$ cat config.mk
export PLATFORM = asap7
export DESIGN_NAME = bias_load_ctrl_flat
export DESIGN_NICKNAME = d
export VERILOG_FILES = /design/src/rtl/bias_load_ctrl_if.sv /design/src/rtl/bias_load_ctrl.sv /design/src/flat_wrapper.sv
export SDC_FILE = /design/constraint.sdc
export NUM_CORES = 1
export LEC_CHECK = 0
export ABC_CLOCK_PERIOD_IN_PS = 530
export BUFFER_PORTS_ARGS = -buffer_cell BUFx2_ASAP7_75t_R
export CORE_UTILIZATION = 58
export CORNER = BC
export DETAILED_ROUTE_END_ITERATION = 16
export GPL_ROUTABILITY_DRIVEN = 0
export PLACE_DENSITY = 0.85
export SLEW_MARGIN = 20
export SYNTH_ARGS = -nofsm -noshare
export SYNTH_HDL_FRONTEND = slang
export SYNTH_SLANG_ARGS = --single-unit
$ cat constraint.sdc
# times in ps, capacitances in fF
create_clock -name clk -period 530 [get_ports clk]
set_input_delay 53 -clock clk [delete_from_list [all_inputs] [get_ports clk]]
set_output_delay 53 -clock clk [all_outputs]
set_load 5 [all_outputs]
$ cat src/rtl/bias_load_ctrl_if.sv
// rtl/bias_load_ctrl_if.sv - memory read port, bias buffer port and compute-engine handshake
interface bias_load_ctrl_if #(
    parameter int ADDR_W = 16
);
    logic              mem_req;
    logic [ADDR_W-1:0] mem_addr;
    logic              mem_valid;
    logic [63:0]       mem_rdata;
    logic              buf_readen;
    logic [6:0]        buf_in_index;
    logic [63:0]       buf_datain;
    logic [6:0]        buf_out_index;
    logic              bias_next;
    logic              bias_valid;

    modport master (
        output mem_req, mem_addr, buf_readen, buf_in_index, buf_datain,
               buf_out_index, bias_valid,
        input  mem_valid, mem_rdata, bias_next
    );

    modport slave (
        input  mem_req, mem_addr, buf_readen, buf_in_index, buf_datain,
               buf_out_index, bias_valid,
        output mem_valid, mem_rdata, bias_next
    );
endinterface

$ cat src/rtl/bias_load_ctrl.sv
// rtl/bias_load_ctrl.sv - fetches a layer's biases into the bias buffer, then serves them per channel
module bias_load_ctrl #(
    parameter int MAX_CH = 8,
    parameter int ADDR_W = 16
) (
    input  logic              clk,
    input  logic              rst,
    input  logic              start,
    input  logic [6:0]        num_ch,
    input  logic [ADDR_W-1:0] base_addr,
    output logic              busy,
    output logic              done,
    bias_load_ctrl_if.master  bus
);
    typedef enum logic [2:0] {
        S_IDLE, S_FETCH, S_WRITE, S_PRIME, S_SERVE, S_DONE
    } state_t;

    localparam logic [7:0] MAX_CH_W = 8'(MAX_CH);

    state_t            state, state_nx;
    logic [6:0]        n_in;
    logic [6:0]        n_q;
    logic [6:0]        n_m1;
    logic [6:0]        last_beat;
    logic [6:0]        b_q;
    logic [6:0]        c_q;
    logic              bv_q;
    logic              accept;
    logic [ADDR_W-1:0] addr_q;
    logic [6:0]        in_idx_q;
    logic [63:0]       datain_q;
    logic [6:0]        out_idx_q;

    always_comb begin
        if ({1'b0, num_ch} > MAX_CH_W) n_in = MAX_CH_W[6:0];
        else                           n_in = num_ch;
    end

    // beats-1 == (n-1)>>2 for n >= 1, so no extra adder is needed
    assign n_m1      = n_q - 7'd1;
    assign last_beat = {2'b00, n_m1[6:2]};

    assign bus.mem_req       = (state == S_FETCH);
    assign bus.mem_addr      = addr_q;
    assign bus.buf_readen    = (state == S_WRITE);
    assign bus.buf_in_index  = in_idx_q;
    assign bus.buf_datain    = datain_q;
    assign bus.buf_out_index = out_idx_q;
    assign bus.bias_valid    = (state == S_SERVE) && bv_q;
    assign busy              = (state != S_IDLE);
    assign done              = (state == S_DONE);
    assign accept            = bus.bias_valid && bus.bias_next;

    always_ff @(posedge clk) begin
        if (!rst) state <= S_IDLE;
        else      state <= state_nx;
    end

    always_comb begin
        state_nx = state;
        case (state)
            S_IDLE:  if (start) state_nx = (n_in == 7'd0) ? S_DONE : S_FETCH;
            S_FETCH: if (bus.mem_valid) state_nx = S_WRITE;
            S_WRITE: state_nx = (b_q == last_beat) ? S_PRIME : S_FETCH;
            S_PRIME: state_nx = S_SERVE;
            S_SERVE: if (accept && (c_q == n_m1)) state_nx = S_DONE;
            S_DONE:  state_nx = S_IDLE;
            default: state_nx = S_IDLE;
        endcase
    end

    always_ff @(posedge clk) begin
        if (!rst) begin
            n_q       <= '0;
            b_q       <= '0;
            c_q       <= '0;
            bv_q      <= 1'b0;
            addr_q    <= '0;
            in_idx_q  <= '0;
            datain_q  <= '0;
            out_idx_q <= '0;
        end else begin
            case (state)
                S_IDLE: begin
                    if (start && (n_in != 7'd0)) begin
                        n_q       <= n_in;
                        addr_q    <= base_addr;
                        b_q       <= '0;
                        c_q       <= '0;
                        out_idx_q <= '0;
                        bv_q      <= 1'b0;
                    end
                end
                S_FETCH: begin
                    if (bus.mem_valid) begin
                        datain_q <= bus.mem_rdata;
                        in_idx_q <= b_q;
                    end
                end
                S_WRITE: begin
                    if (b_q != last_beat) begin
                        b_q    <= b_q + 7'd1;
                        addr_q <= addr_q + ADDR_W'(1);
                    end
                end
                // index 0 was set at start; the buffer registers it this cycle
                S_PRIME: bv_q <= 1'b1;
                S_SERVE: begin
                    if (accept) begin
                        bv_q <= 1'b0;
                        if (c_q != n_m1) begin
                            c_q       <= c_q + 7'd1;
                            out_idx_q <= out_idx_q + 7'd1;
                        end
                    end else if (!bv_q) begin
                        bv_q <= 1'b1;
                    end
                end
                default: bv_q <= 1'b0;
            endcase
        end
    end
endmodule

$ cat src/flat_wrapper.sv
// flat-port wrapper written by rule: the top's interface ports become plain ports
module bias_load_ctrl_flat 
#(
    parameter int MAX_CH = 8,
    parameter int ADDR_W = 16
)
  (clk, rst, start, num_ch, base_addr, busy, done, bus_mem_req, bus_mem_addr, bus_buf_readen, bus_buf_in_index, bus_buf_datain, bus_buf_out_index, bus_bias_valid, bus_mem_valid, bus_mem_rdata, bus_bias_next);
  bias_load_ctrl_if #(.ADDR_W(ADDR_W)) bus_i ();
  input  logic clk;
  input  logic rst;
  input  logic start;
  input  logic [6:0] num_ch;
  input  logic [ADDR_W-1:0] base_addr;
  output logic busy;
  output logic done;
  output wire logic [$bits(bus_i.mem_req)-1:0] bus_mem_req;
  output wire logic [$bits(bus_i.mem_addr)-1:0] bus_mem_addr;
  output wire logic [$bits(bus_i.buf_readen)-1:0] bus_buf_readen;
  output wire logic [$bits(bus_i.buf_in_index)-1:0] bus_buf_in_index;
  output wire logic [$bits(bus_i.buf_datain)-1:0] bus_buf_datain;
  output wire logic [$bits(bus_i.buf_out_index)-1:0] bus_buf_out_index;
  output wire logic [$bits(bus_i.bias_valid)-1:0] bus_bias_valid;
  input wire logic [$bits(bus_i.mem_valid)-1:0] bus_mem_valid;
  input wire logic [$bits(bus_i.mem_rdata)-1:0] bus_mem_rdata;
  input wire logic [$bits(bus_i.bias_next)-1:0] bus_bias_next;
  assign bus_mem_req = bus_i.mem_req;
  assign bus_mem_addr = bus_i.mem_addr;
  assign bus_buf_readen = bus_i.buf_readen;
  assign bus_buf_in_index = bus_i.buf_in_index;
  assign bus_buf_datain = bus_i.buf_datain;
  assign bus_buf_out_index = bus_i.buf_out_index;
  assign bus_bias_valid = bus_i.bias_valid;
  assign bus_i.mem_valid = bus_mem_valid;
  assign bus_i.mem_rdata = bus_mem_rdata;
  assign bus_i.bias_next = bus_bias_next;
  bias_load_ctrl #(.MAX_CH(MAX_CH), .ADDR_W(ADDR_W)) u_core (.clk(clk), .rst(rst), .start(start), .num_ch(num_ch), .base_addr(base_addr), .busy(busy), .done(done), .bus(bus_i));
endmodule
# Word-level counts from Yosys, hierarchy flattened
# Index checks and enable logic that the tools add are counted.
word_totals:
  in_bits: 92
  register_bits: 119
  output_inout_bits: 99
  word_cells: 71
classes:
  bitwise: 1
  n_reduce_logical: 17
  order_cmp: 1
  addsub: 5
  n_eq_ne: 16
  n_mux: 22
op_table:
  columns: ["cell", "count"]
  rows:
  - ["$mux 7", 7]
  - ["$pmux 7 s2", 3]
  - ["$mux 16", 2]
  - ["$pmux 16 s2", 1]
  - ["$add 7x1->7 const B", 3]
  - ["$add 16x1->16 const B", 1]
  - ["$pmux 3 s5", 1]
  - ["$mux 3", 4]
  - ["$ne 2x1->1 const B", 4]
  - ["$eq 7x5->1", 1]
  - ["$eq 7x7->1", 1]
  - ["$gt 7x4->1 const B", 1]
  - ["$logic_not 7->1", 1]
  - ["$ne 7x5->1", 1]
  - ["$ne 7x7->1", 1]
  - ["$reduce_bool 7->1", 1]
  - ["$sub 7x1->7 const B", 1]
  - ["$eq 3x2->1 const B", 2]
  - ["$eq 3x3->1 const B", 2]
  - ["$ne 2x2->1 const B", 3]
  - ["$reduce_and 2->1", 3]
  - ["$reduce_and 3->1", 2]
  - ["$logic_and 1x1->1", 4]
  - ["$pmux 1 s4", 1]
  - ["9 further kinds", 11]

# Logic depth before layout (Yosys ltp)
# Gate-level depths: netlist of the first run.
depth:
  word_depth: 6
  ltp_mapped: 10
  mapped_depth_nobuf: 8

# Worst setup path before layout of the first run
# No wires, ideal clock.
synth_path:
  kind: "input-to-reg"
  from: "input num_ch[4]"
  to: "register u_core.out_idx_q[1] (netlist: u_core.bus.buf_out_index[1])"
  n_path_buf: 0
  required_time_ps: 514.6
  cell_stages: 7
  arrival_ps: 232.3
  path_slack_ps: 282.3
  setup_time_ps: 15.4
  path_cell_list: "OR4x1 OR4x1 AND5x2 NOR2x1 AO21x1 AND2x2 AO221x1"
synth_between:
  elab_chain_cells: 6
synth_lines:
  columns: ["item", "line_no", "source"]
  rows:
  - ["start: declaration", "flat_wrapper.sv:12", "input logic [6:0] num_ch;"]
  - ["$gt 7x4->1", "bias_load_ctrl.sv:36", "if ({1'b0, num_ch} > MAX_CH_W) n_in = MAX_CH_W[6:0];"]
  - ["$mux 7 *", "bias_load_ctrl.sv:36", null]
  - ["$reduce_bool 7->1 *", "bias_load_ctrl.sv:86", "if (start && (n_in != 7'd0)) begin"]
  - ["$logic_and 1x1->1 *", "bias_load_ctrl.sv:86", null]
  - ["$ne 2x1->1 (no source line) *", null, null]
  - ["$reduce_and 4->1 (no source line) *", null, null]
  - ["end signal: assignment", "bias_load_ctrl.sv:114", "out_idx_q <= out_idx_q + 7'd1;"]
  - ["end: declaration", "bias_load_ctrl.sv:33", "logic [6:0] out_idx_q;"]
# Mark *: on every way between the ends. The rest lies on a longest branch, timed or not.
# A chain may end at the register's enable or synchronous reset.

# Final worst setup path of the first run
layout_path:
  from: "register u_core.state[2]"
  to: "register u_core.addr_q[12] (netlist: u_core.bus.mem_addr[12])"
layout_between:
  elab_chain_cells: 3
  word_cells_on_any_way: 7
  classes_between: "eq/ne: 3; mux: 1; reduce/logical: 3"
layout_lines:
  columns: ["item", "line_no", "source"]
  rows:
  - ["start: declaration", "bias_load_ctrl.sv:21", "state_t state, state_nx;"]
  - ["start signal: assignment", "bias_load_ctrl.sv:57", "else state <= state_nx;"]
  - ["$eq 3x2->1 / $logic_not 3->1 (equally long branches)", "bias_load_ctrl.sv:84", "case (state)"]
  - ["$ne 2x1->1 (no source line) / $reduce_bool 2->1 (equally long branches)", null, null]
  - ["$reduce_and 3->1 (no source line)", null, null]
  - ["end signal: assignment", "bias_load_ctrl.sv:88", "addr_q <= base_addr;"]
  - ["end signal: assignment", "bias_load_ctrl.sv:104", "addr_q <= addr_q + ADDR_W'(1);"]
  - ["end: declaration", "bias_load_ctrl.sv:30", "logic [ADDR_W-1:0] addr_q;"]
# Parallel ways exist; a longest one is shown, timed or not.

==> results of run 1 <==
layout by cell type (no fill, tap or decap), types with 14 or more instances in the layout:
cell	netlist	layout
BUFx2_ASAP7_75t_R	45	192
INVx1_ASAP7_75t_R	122	122
DFFHQNx1_ASAP7_75t_R	116	116
AO21x1_ASAP7_75t_R	110	110
OA211x2_ASAP7_75t_R	80	80
OA21x2_ASAP7_75t_R	30	30
OR3x1_ASAP7_75t_R	23	23
AND2x2_ASAP7_75t_R	19	19
NOR2x1_ASAP7_75t_R	17	17
AND3x1_ASAP7_75t_R	18	17
AOI21x1_ASAP7_75t_R	16	16
BUFx10_ASAP7_75t_R	0	16
NAND2x1_ASAP7_75t_R	16	15
OR2x2_ASAP7_75t_R	14	14
through the flow:
stage | setup slack, ps | cells
final | 179.5 | 955
after global routing | 171.1 | 955
after CTS | 190.6 | 955
after detailed placement | 197.9 | 924
after global placement | 201.7 | 924
after floorplan | 282.3 | 695
worst paths after layout:
check	end	slack (ps)	depth (start not counted)
worst max-delay path	u_core.bus.mem_addr[12]$_SDFFE_PN0P_	179	8
worst min-delay path	u_core.bus.buf_datain[3]$_SDFFE_PN0P_	11	2
worst max register to register	u_core.bus.mem_addr[12]$_SDFFE_PN0P_	179	8
worst min register to register	u_core.bus.mem_addr[15]$_SDFFE_PN0P_	45	1
per-layer routing:
| metal | part of all wire | wire [um] | up-vias | global-route usage |
|---|---|---|---|---|
| M1 | - | - | 2711 | - |
| M2 | 0.36 | 673 | 3583 | 0.2580 |
| M3 | 0.45 | 845 | 522 | 0.2079 |
| M4 | 0.14 | 271 | 97 | 0.05301 |
| M5 | 0.048 | 90 | 0 | 0.04118 |
| M6 | 0 | 0 | 0 | 0 |
| M7 | 0 | 0 | - | 0 |
synth_stat cells (3+ instances only):
master | number | area (um2)
OR3x1_ASAP7_75t_R | 23 | 2.012
AO221x1_ASAP7_75t_R | 3 | 0.4374
AND3x1_ASAP7_75t_R | 18 | 1.575
OAI21x1_ASAP7_75t_R | 6 | 0.6998
OR4x1_ASAP7_75t_R | 12 | 1.225
NAND2x1_ASAP7_75t_R | 16 | 1.400
AO21x1_ASAP7_75t_R | 110 | 9.623
DFFHQNx1_ASAP7_75t_R | 116 | 33.83
OR2x2_ASAP7_75t_R | 14 | 1.225
AND2x2_ASAP7_75t_R | 19 | 1.662
INVx1_ASAP7_75t_R | 122 | 5.336
OA21x2_ASAP7_75t_R | 30 | 3.062
AO32x1_ASAP7_75t_R | 9 | 1.050
AOI21x1_ASAP7_75t_R | 16 | 1.866
BUFx2_ASAP7_75t_R | 45 | 3.281
OA211x2_ASAP7_75t_R | 80 | 9.331
NOR2x1_ASAP7_75t_R | 17 | 1.487
AND4x1_ASAP7_75t_R | 7 | 0.7144
BUFx6f_ASAP7_75t_R | 4 | 0.5832
final cells by class:
type	count	area, um2	area share
Multi-Input combinational cell	405	41.61	0.4036
Sequential cell	116	33.83	0.3281
Timing Repair Buffer	192	14.03	0.1360
Inverter	123	5.409	0.05246
Clock buffer	27	5.351	0.05189
Tap cell	88	2.566	0.02489
Clock inverter	4	0.3208	0.003111
state kept, by name, indices dropped and copies added, names as in the netlist:
register and count:
u_core.b_q 7, u_core.bus.buf_datain 64, u_core.bus.buf_in_index 7, u_core.bus.buf_out_index 7, u_core.bus.mem_addr 16, u_core.bv_q 1, u_core.c_q 7, u_core.n_q 4
u_core.state 3
cell families after synthesis:
group           after synthesis  share of synthesized area
simple gates                139                     0.1590
flops                       116                     0.3979
compound gates              261                     0.3198
buf+inv                     174                     0.1135
xor+xnor                      5                   0.009775
report_power, final:
group          switching (W)  total, W  internal (W)
clock               0.000143  0.000427      0.000284
sequential         0.0000147  0.000390      0.000375
combinational       0.000136  0.000247      0.000111
total               0.000294   0.00106      0.000770
==> impl_metrics.csv, run 1 <==
group,metric,value,unit
synth,synthesis.area,85.02,um2
synth,syn-num-nets,787,
drt,detail_route.wirelength,1.879,mm
floorplanning,floorplan.initialDensity,0.5943,
setup_path,critPathLaunch,"u_core.state[2]$_SDFFE_PN0P_",
sta,fmaxAchievable,2.853,GHz
drt,drt_iter0_markers,205,
final_layout,fin_nets,947,
setup_path,setup.worst_path.class,"register to register",
grt,vias_in_the_first_global_route,6477,
sta,period_minus_slack,350.5,ps
min_path,hold_class,"input pin to register",
clocking,clkLatencyLatePin,62,ps
clocking,cts-root-to-sink-buffers,2,
sta,timing_hold_violations_final,0,
setup_path,worst-endpoint-required,577,ps
clocking,clk_root_buffer_cell,"BUFx4_ASAP7_75t_R",
drt,detailedRoute.firstPassIterationCount,4,
placement,placement.io_buffers,190,
floorplanning,dieHeight,14.11,um
drt,postRouteAntennaNets,0,
placement,detailed_place_hpwl,1.317,mm
setup_path,timing.critical_path.to_type,"register",
drt,vias_per_cell,7.239,
power,power.leakage,66.72,nW
synth,synth.ff_latch_count,116,
sta,worst_slew_pin_slew,237.8,ps
min_path,worstHoldStart,"bus_mem_rdata[3]",
run,maxCapViolCount,0,
final_layout,num-fill-cells,706,
synth,count_of_distinct_cell_types_in_the_synthesized_netlist,39,
grt,global_route.overflow_total,0,
drt,route.detailed.drc,0,
floorplanning,die_outline_width,14.11,um
sta,finClkSkew,3.924,ps
final_layout,final_layout_size_suffix_gt1_frac,0.4383,
setup_path,crit_family,"simple AND/OR/NAND/NOR gates",
drt,average_detailed_routed_wire_length_per_instance,1.968,um
clocking,cts-buffers-inserted,17,
clocking,clock_sinks,116,
synth,synthesized_instance_count,695,
synth,syn_area_per_cell,0.1223,um2
clocking,cts_max_level,4,
synth,dominantRegCellSynth,"DFFHQNx1_ASAP7_75t_R",
sta,final-max-slew-violation-count,0,
floorplanning,core-area,143.1,um2
grt,grt_first_pass_wirelength,2.957,mm
sta,rsz0062_at_grt,"false",
placement,dpl_cell_area,97.44,um2
floorplanning,ioPinCount,191,
floorplanning,std_cell_rows,44,
power,power.ir.vdd_worst,3233,uV
final_layout,diodes,0,
final_layout,final_core_util,0.7208,
sta,setup-tns-final,0,ps
sta,max_slew_margin,0.2567,
setup_path,critPathArrivalTime,397,ps
clocking,clock_tree_from_tritoncts,"built",
power,post-layout-total-power,0.001063,W
setup_path,number_of_buffer_and_inverter_instances_along_the_worst_setup_path,1,
setup_path,worst_r2r_startpoint,"u_core.state[2]$_SDFFE_PN0P_",
clocking,clk_pin_slew_worst_paths,12,ps
setup_path,highest_fanout_seen_on_the_critical_path,32,
grt,grt_util_all_layers,0.1139,
power,power_density,10310,nW/um2
clocking,cts_hold_buffers,0,
drt,total_via_count_after_detailed_routing,6913,
synth,synth_async_sr_flop_share,0,
sta,period_share,0.6614,
final_layout,area_growth_syn_to_layout,21.28,%
clocking,cts.repair.resized,0,
clocking,cts.repair_timing.setup_buffer_count,0,
grt,maximum_number_of_pins_on_one_net_before_global_route_repair,75,
setup_path,timing.critical_path.slowest_cell_delay,64,ps
floorplanning,area_of_the_die,199.0,um2
setup_path,cp_dominant_cell_by_count,"OA211x2_ASAP7_75t_R",
sta,fin_hold_ws,11.21,ps
outcome,run_status,"complete, no violations",
synth,yosys_warnings,1,
sta,timing.final.setup_violations,0,
setup_path,cp-start-kind,"register",
final_layout,final_area,103.1,um2
setup_path,cpMaxStageDelayCell,"DFFHQNx1_ASAP7_75t_R",
synth,synth_sequential_area_ratio,0.3979,
setup_path,worstPathCellList,"NAND2x2, OR2x6, INVx3, OA211x2, AND5x2, NOR2x1, OA211x2, NOR3x1",
No activity file was read; power rests on OpenSTA's default activity.
==> inputs of run 2 (changes only) <==
- ABC_AREA: unset -> 1
- ABC_CLOCK_PERIOD_IN_PS: 530 -> 300
- CORE_UTILIZATION: 58 -> 49
- PLACE_DENSITY: 0.85 -> 0.75
- clock period: 530 -> 300 ps (I/O delays scaled with it)
==> run 2 against run 1 <==
  * Maximum frequency rose by 31%
  * Via count increased by 3.9%
  * Non-clock buffer count grew 31
  * Total power rose to 2.9 times the previous value
  * Combinational power grew to 5.1 times the previous value
  * Clock power increased by 100%
  * Setup slack worse by 150 ps
  * First-iteration DRC count up 24%
  * Sequential share of layout area is 3.3 points lower
  * Hold slack lost 7.7 ps
  * Sequential power grew 140%
  * Largest cell class unchanged
  * Largest power group is now combinational logic
==> impl_metrics.csv, run 2 <==
group,metric,value,unit
grt,grt_first_pass_wirelength,3.212,mm
power,post-layout-total-power,0.003048,W
final_layout,fin_nets,1041,
synth,synth_sequential_area_ratio,0.3635,
grt,vias_in_the_first_global_route,6833,
grt,gr-max-usage-layer,"M2",
drt,detailedRoute.firstPassIterationCount,4,
drt,total_via_count_after_detailed_routing,7182,
power,pwr-share-seq,0.304,
run,maxCapViolCount,0,
setup_path,timing.critical_path.to,"u_core.bus.buf_out_index[3]$_SDFFE_PN0P_",
outcome,run_status,"complete, no violations",
power,power_density,26540,nW/um2
grt,m3_usage,0.1865,
placement,placement.io_buffers,190,
drt,vias_per_cell,6.763,
setup_path,critPathLaunch,"u_core.n_q[1]$_SDFFE_PN0P_",
sta,timing.final.setup_violations,0,
sta,final-max-slew-violation-count,0,
floorplanning,area_of_the_die,249.0,um2
grt,grt_use_m4,0.03371,
setup_path,critical_path.reg2reg.endpoint,"u_core.bus.buf_out_index[3]$_SDFFE_PN0P_",
synth,syn_area_per_cell,0.1218,um2
final_layout,layout.cells.most_common_list,"BUFx2_ASAP7_75t_R (210), INVx1_ASAP7_75t_R (137), DFFHQNx1_ASAP7_75t_R (116)",
drt,m3_length,920,um
final_layout,area_growth_syn_to_layout,23.37,%
grt,maximum_number_of_pins_on_one_net_before_global_route_repair,93,
power,p_int,0.001895,W
clocking,clock_sinks,116,
synth,synth.ff_latch_count,116,
floorplanning,std_cell_rows,50,
drt,wl_m2,804,um
final_layout,final_cell_count_no_fill,1062,
setup_path,rrSetupSlack,33,ps
floorplanning,floorplan.initialDensity,0.5026,
synth,synthesized_instance_count,764,
grt,grt_util_all_layers,0.09888,
drt,average_detailed_routed_wire_length_per_instance,1.901,um
setup_path,cp-start-kind,"register",
placement,detailed_place_hpwl,1.415,mm
sta,fmaxAchievable,3.749,GHz
power,power.ir.vdd_worst,7564,uV
placement,dpl_worst_slack,34.41,ps
power,clockPowerShare,0.282,
sta,period_minus_slack,266.7,ps
setup_path,worstPathCellList,"NAND2x2, NOR2x2, NOR2x2, NOR2x1, NAND2x1, NOR2x2, NAND2x1, OAI21x1, BUFx6f, AND2x2, NOR2x1",
floorplanning,die_outline_width,15.78,um
clocking,cts-root-to-sink-buffers,2,
sta,period_share,0.8891,
clocking,cts_max_level,4,
power,power.leakage,72.82,nW
clocking,clkLatencyLatePin,62,ps
grt,global_route.overflow_total,0,
sta,max_slew_margin,0.4194,
power,switching_share,0.3781,
final_layout,final_layout_size_suffix_gt1_frac,0.4012,
setup_path,timing.critical_path.to_type,"register",
final_layout,diodes,0,
synth,ys_top_cells_by_count,"INVx1_ASAP7_75t_R (137), DFFHQNx1_ASAP7_75t_R (116), OA211x2_ASAP7_75t_R (73)",
setup_path,ff2ff_path_depth,11,
sta,finClkSkew,3.352,ps
synth,synth_top_cells_by_area,"DFFHQNx1_ASAP7_75t_R (36%), OA211x2_ASAP7_75t_R (9.1%), OR4x1_ASAP7_75t_R (7.1%)",
power,power_switching,0.001152,W
drt,routed-wl-m4,209,um
final_layout,final_core_util,0.6201,
synth,count_of_distinct_cell_types_in_the_synthesized_netlist,29,
grt,global_route.usage.m2,0.2343,
setup_path,highest_fanout_seen_on_the_critical_path,11,
setup_path,worst_r2r_startpoint,"u_core.n_q[1]$_SDFFE_PN0P_",
sta,worst_slew_pin_slew,185.8,ps
synth,syn-num-nets,856,
drt,postRouteAntennaNets,0,
synth,post-synth-top-count-cell,"INVx1_ASAP7_75t_R",
drt,detail_route.wirelength,2.019,mm
setup_path,timing.critical_path.slowest_cell_delay,59,ps
synth,dominantRegCellSynth,"DFFHQNx1_ASAP7_75t_R",
setup_path,cpMaxStageDelayCell,"DFFHQNx1_ASAP7_75t_R",
sta,final.setup.worst_slack,33.27,ps
synth,yosys_warnings,1,
floorplanning,dieHeight,15.78,um
sta,timing_hold_violations_final,0,
clocking,cts-buffers-inserted,17,
synth,synth_largest_area_cell,"DFFHQNx1_ASAP7_75t_R",
synth,synth_async_sr_flop_share,0,
setup_path,critPathArrivalTime,317,ps
clocking,clock_tree_from_tritoncts,"built",
setup_path,cp_dominant_cell_by_count,"NOR2x2_ASAP7_75t_R",
drt,drt_iter0_markers,255,
floorplanning,ioPinCount,191,
floorplanning,core-area,185.2,um2
final_layout,final_common_cell,"BUFx2_ASAP7_75t_R",
power,share_comb_of_total_power,0.414,
sta,rsz0062_at_grt,"false",
sta,setup-tns-final,0,ps
synth,synth.top_cell.area_share,0.3635,
clocking,clk_pin_slew_worst_paths,12,ps
synth,synthesis.area,93.06,um2
setup_path,worst-endpoint-required,351,ps
clocking,clk_root_buffer_cell,"BUFx4_ASAP7_75t_R",
final_layout,largest_reg_flops,64,
min_path,hold_class,"input pin to register",
drt,route.detailed.drc,0,
setup_path,setup.worst_path.class,"register to register",
placement,post-place-cells,1011,
## run 2: cell count changes after synthesis, moves of 21 or more
cell	delta
OR3x1_ASAP7_75t_R	-22
AO21x1_ASAP7_75t_R	-75
NAND2x1_ASAP7_75t_R	+45
OAI21x1_ASAP7_75t_R	+21
OR4x1_ASAP7_75t_R	+53
AOI21x1_ASAP7_75t_R	+26
NOR2x1_ASAP7_75t_R	+34
## run 2: area by class of cell
class | count | area, um2
multi-input combinational | 452 | 48.64
clock buffer | 27 | 6.124
fill | 1017 | 70.35
timing repair buffer | 223 | 16.75
clock inverter | 5 | 0.4520
tap | 100 | 2.916
sequential | 116 | 33.83
inverter | 139 | 6.109
## run 2: kinds of logic after synthesis
family | after synthesis | synth area share
AO/OA/AOI/OAI | 198 | 0.2364
flip-flops | 116 | 0.3635
buffers and inverters | 196 | 0.1141
XOR/XNOR | 17 | 0.02945
AND/OR/NAND/NOR | 237 | 0.2566
## run 2: how the worst min path moves through the flow
stage | from | endpoint | slack, ps | cells past startpoint
floorplan | base_addr[14] | u_core.bus.mem_addr[14]$_SDFFE_PN0P_ | 34 | 2
global placement | u_core.bus.mem_addr[2]$_SDFFE_PN0P_ | u_core.bus.mem_addr[2]$_SDFFE_PN0P_ | 41 | 1
detailed placement | u_core.bus.mem_addr[2]$_SDFFE_PN0P_ | u_core.bus.mem_addr[2]$_SDFFE_PN0P_ | 40 | 1
CTS | base_addr[15] | u_core.bus.mem_addr[15]$_SDFFE_PN0P_ | 1 | 4
global route | bus_mem_rdata[46] | u_core.bus.buf_datain[46]$_SDFFE_PN0P_ | 0.3 | 3
finish | bus_mem_rdata[18] | u_core.bus.buf_datain[18]$_SDFFE_PN0P_ | 4 | 3
## run 2: per-layer routing
metal  vias to the layer above  share of wire
M5                           0          0.042
M1                        2925              -
M3                         400           0.46
M6                           0              0
M2                        3747           0.40
M7                           -              0
M4                         110           0.10
## run 2: timing repair
action                                  4_1_cts  5_1_grt
endpoints found under the setup margin        0        0
endpoints found under the hold margin        17        1
gates resized for setup                       0        0
hold buffers                                 18        1
setup buffers                                 0        0
## run 2: power by group through the flow
| stage | logic [W] | clock network (W) | registers, W |
|---|---|---|---|
| after floorplan | 0.00105 | 0 | 0.000926 |
| after global placement | 0.00125 | 0 | 0.000944 |
| after detailed placement | 0.00126 | 0 | 0.000945 |
| after CTS | 0.00127 | 0.000866 | 0.000927 |
| after global routing | 0.00131 | 0.000886 | 0.000933 |
| final | 0.00126 | 0.000859 | 0.000926 |
## run 2: critical path, delay by kind of cell (launching register included)
family	cells	cell delay, ps
and+or+nand+nor	9	138
DFF	1	59
buffers and inverters	1	28
AOI/OAI and AO/OA	1	25
## run 2: stage by stage
stage	cell area [um2]	hold WS, ps
after global placement	106.9	40.84
after floorplan	93.06	34.28
after CTS	114.7	1.130
after detailed placement	106.9	40.38
final	114.8	3.527
after global routing	114.8	0.3080
==> inputs of run 3 (changes only) <==
- HOLD_SLACK_MARGIN: unset -> 10.0
- MAX_ROUTING_LAYER: unset -> M5
==> run 3 against run 2 <==
  * Total power about the same
  * Maximum frequency increased by 0.99%
  * Non-clock buffer count increased by 85
  * Sequential share of layout area decreased by 1.4 points
  * Critical endpoint unchanged
==> impl_metrics.csv, run 3 (same netlist as run 2, synthesis figures left out) <==
group,metric,value,unit
sta,rsz0062_at_grt,"false",
sta,final.setup.worst_slack,35.90,ps
final_layout,layout.cells.most_common_list,"BUFx2_ASAP7_75t_R (296), INVx1_ASAP7_75t_R (137), DFFHQNx1_ASAP7_75t_R (116)",
grt,maximum_number_of_pins_on_one_net_before_global_route_repair,93,
grt,global_route.overflow_total,0,
sta,fin_hold_ws,15.52,ps
drt,route.detailed.drc,0,
floorplanning,area_of_the_die,249.0,um2
outcome,run_status,"complete, no violations",
floorplanning,std_cell_rows,50,
min_path,worstHoldStart,"base_addr[15]",
final_layout,num-fill-cells,983,
clocking,clock_sinks,116,
sta,fmaxAchievable,3.786,GHz
clocking,cts.repair.resized,0,
setup_path,worst-endpoint-required,350,ps
final_layout,final_common_cell,"BUFx2_ASAP7_75t_R",
power,power_density,25220,nW/um2
sta,timing_hold_violations_final,0,
grt,grt_util_all_layers,0.1354,
clocking,cts-buffers-inserted,17,
setup_path,rrSetupSlack,36,ps
final_layout,fin_nets,1126,
clocking,clk_root_buffer_cell,"BUFx4_ASAP7_75t_R",
floorplanning,core-area,185.2,um2
drt,average_detailed_routed_wire_length_per_instance,1.864,um
clocking,clk_pin_slew_worst_paths,12,ps
floorplanning,floorplan.initialDensity,0.5026,
sta,period_minus_slack,264.1,ps
final_layout,final_layout_size_suffix_gt1_frac,0.4499,
sta,max_slew_margin,0.4455,
clocking,cts_hold_buffers,104,
placement,placement.io_buffers,190,
setup_path,timing.critical_path.to_type,"register",
drt,drt_iter0_markers,241,
min_path,min_delay_worst_endpoint,"u_core.bus.mem_addr[15]$_SDFFE_PN0P_",
power,power.ir.vdd_worst,7141,uV
setup_path,highest_fanout_seen_on_the_critical_path,11,
min_path,holdPathStages,5,
drt,detailedRoute.firstPassIterationCount,4,
clocking,cts_max_level,4,
run,maxCapViolCount,0,
setup_path,critical_path.reg2reg.endpoint,"u_core.bus.buf_out_index[3]$_SDFFE_PN0P_",
power,power.leakage,76.23,nW
sta,setup-tns-final,0,ps
floorplanning,ioPinCount,191,
drt,detail_route.wirelength,2.138,mm
setup_path,worst_r2r_startpoint,"u_core.n_q[1]$_SDFFE_PN0P_",
placement,detailed_place_hpwl,1.432,mm
sta,final-max-slew-violation-count,0,
drt,total_via_count_after_detailed_routing,7606,
final_layout,largest_reg_flops,64,
sta,finClkSkew,3.743,ps
setup_path,ff2ff_path_depth,11,
setup_path,cp-start-kind,"register",
clocking,clock_tree_from_tritoncts,"built",
grt,grt_first_pass_wirelength,3.400,mm
clocking,clkLatencyLatePin,61,ps
clocking,cts.repair_timing.setup_buffer_count,0,
setup_path,critPathArrivalTime,314,ps
floorplanning,die_outline_width,15.78,um
setup_path,setup.worst_path.class,"register to register",
final_layout,area_growth_syn_to_layout,29.74,%
grt,vias_in_the_first_global_route,7252,
placement,dpl_worst_slack,34.26,ps
final_layout,diodes,0,
sta,timing.final.setup_violations,0,
drt,postRouteAntennaNets,0,
sta,period_share,0.8803,
sta,worst_slew_pin_slew,177.5,ps
drt,vias_per_cell,6.631,
floorplanning,dieHeight,15.78,um
clocking,cts-root-to-sink-buffers,2,
min_path,hold_class,"input pin to register",
## run 3: cell count changes in the layout (fill, tap and decap cells not counted), sizes merged
| cell | delta |
|---|---|
| INV | +1 |
| BUF | +84 |
## run 3: cell type report
class                      count  area (um2)  area share
inverter                     139       6.109     0.05060
timing repair buffer         308       22.95      0.1901
clock inverter                 6      0.5395    0.004468
sequential                   116       33.83      0.2802
tap                          100       2.916     0.02415
clock buffer                  26       5.759     0.04770
multi-input combinational    452       48.64      0.4028
## run 3: routing by layer
layer,global-route usage,vias up,wire (um)
M2,0.2379,3920,823
M7,-,-,0
M1,-,3095,-
M5,0.03817,0,103
M6,-,0,0
M4,0.03021,113,217
M3,0.2030,478,994
## run 3: worst max path at each step
stage,slack (ps),end,startpoint
3_5_place_dp,34,u_core.bus.buf_out_index[3]$_SDFFE_PN0P_,u_core.n_q[1]$_SDFFE_PN0P_
3_3_place_gp,38,u_core.bus.buf_out_index[2]$_SDFFE_PN0P_,u_core.n_q[1]$_SDFFE_PN0P_
2_1_floorplan,72,u_core.b_q[5]$_SDFFE_PN0P_,u_core.state[0]$_SDFFE_PN0P_
4_1_cts,35,done,u_core.state[2]$_SDFFE_PN0P_
6_report,36,u_core.bus.buf_out_index[3]$_SDFFE_PN0P_,u_core.n_q[1]$_SDFFE_PN0P_
5_1_grt,25,u_core.bus.buf_out_index[3]$_SDFFE_PN0P_,u_core.n_q[1]$_SDFFE_PN0P_
## run 3: worst max-delay path, cell delays in order (launching register included)
cell and delay [ps]:
DFFHQNx1_ASAP7_75t_R 59, NAND2x2_ASAP7_75t_R 30, NOR2x2_ASAP7_75t_R 24, NOR2x2_ASAP7_75t_R 10
NOR2x1_ASAP7_75t_R 10, NAND2x1_ASAP7_75t_R 13, NOR2x2_ASAP7_75t_R 14, NAND2x1_ASAP7_75t_R 11
OAI21x1_ASAP7_75t_R 26, BUFx6f_ASAP7_75t_R 28, AND2x2_ASAP7_75t_R 18, NOR2x1_ASAP7_75t_R 7
## run 3: where the power goes
group | switching [W] | internal, W
logic | 0.000799 | 0.000493
registers | 0.0000932 | 0.000832
clock network | 0.000271 | 0.000557
## run 3: through the flow
stage          power (W)    util  instances  area [um2]
2_1_floorplan   0.001971       -        764       93.06
3_3_place_gp    0.002198  0.5771       1011       106.9
3_5_place_dp    0.002203  0.5771       1011       106.9
4_1_cts         0.003054  0.6520       1147       120.7
5_1_grt         0.003132  0.6520       1147       120.7
6_report        0.003046  0.6520       1147       120.7
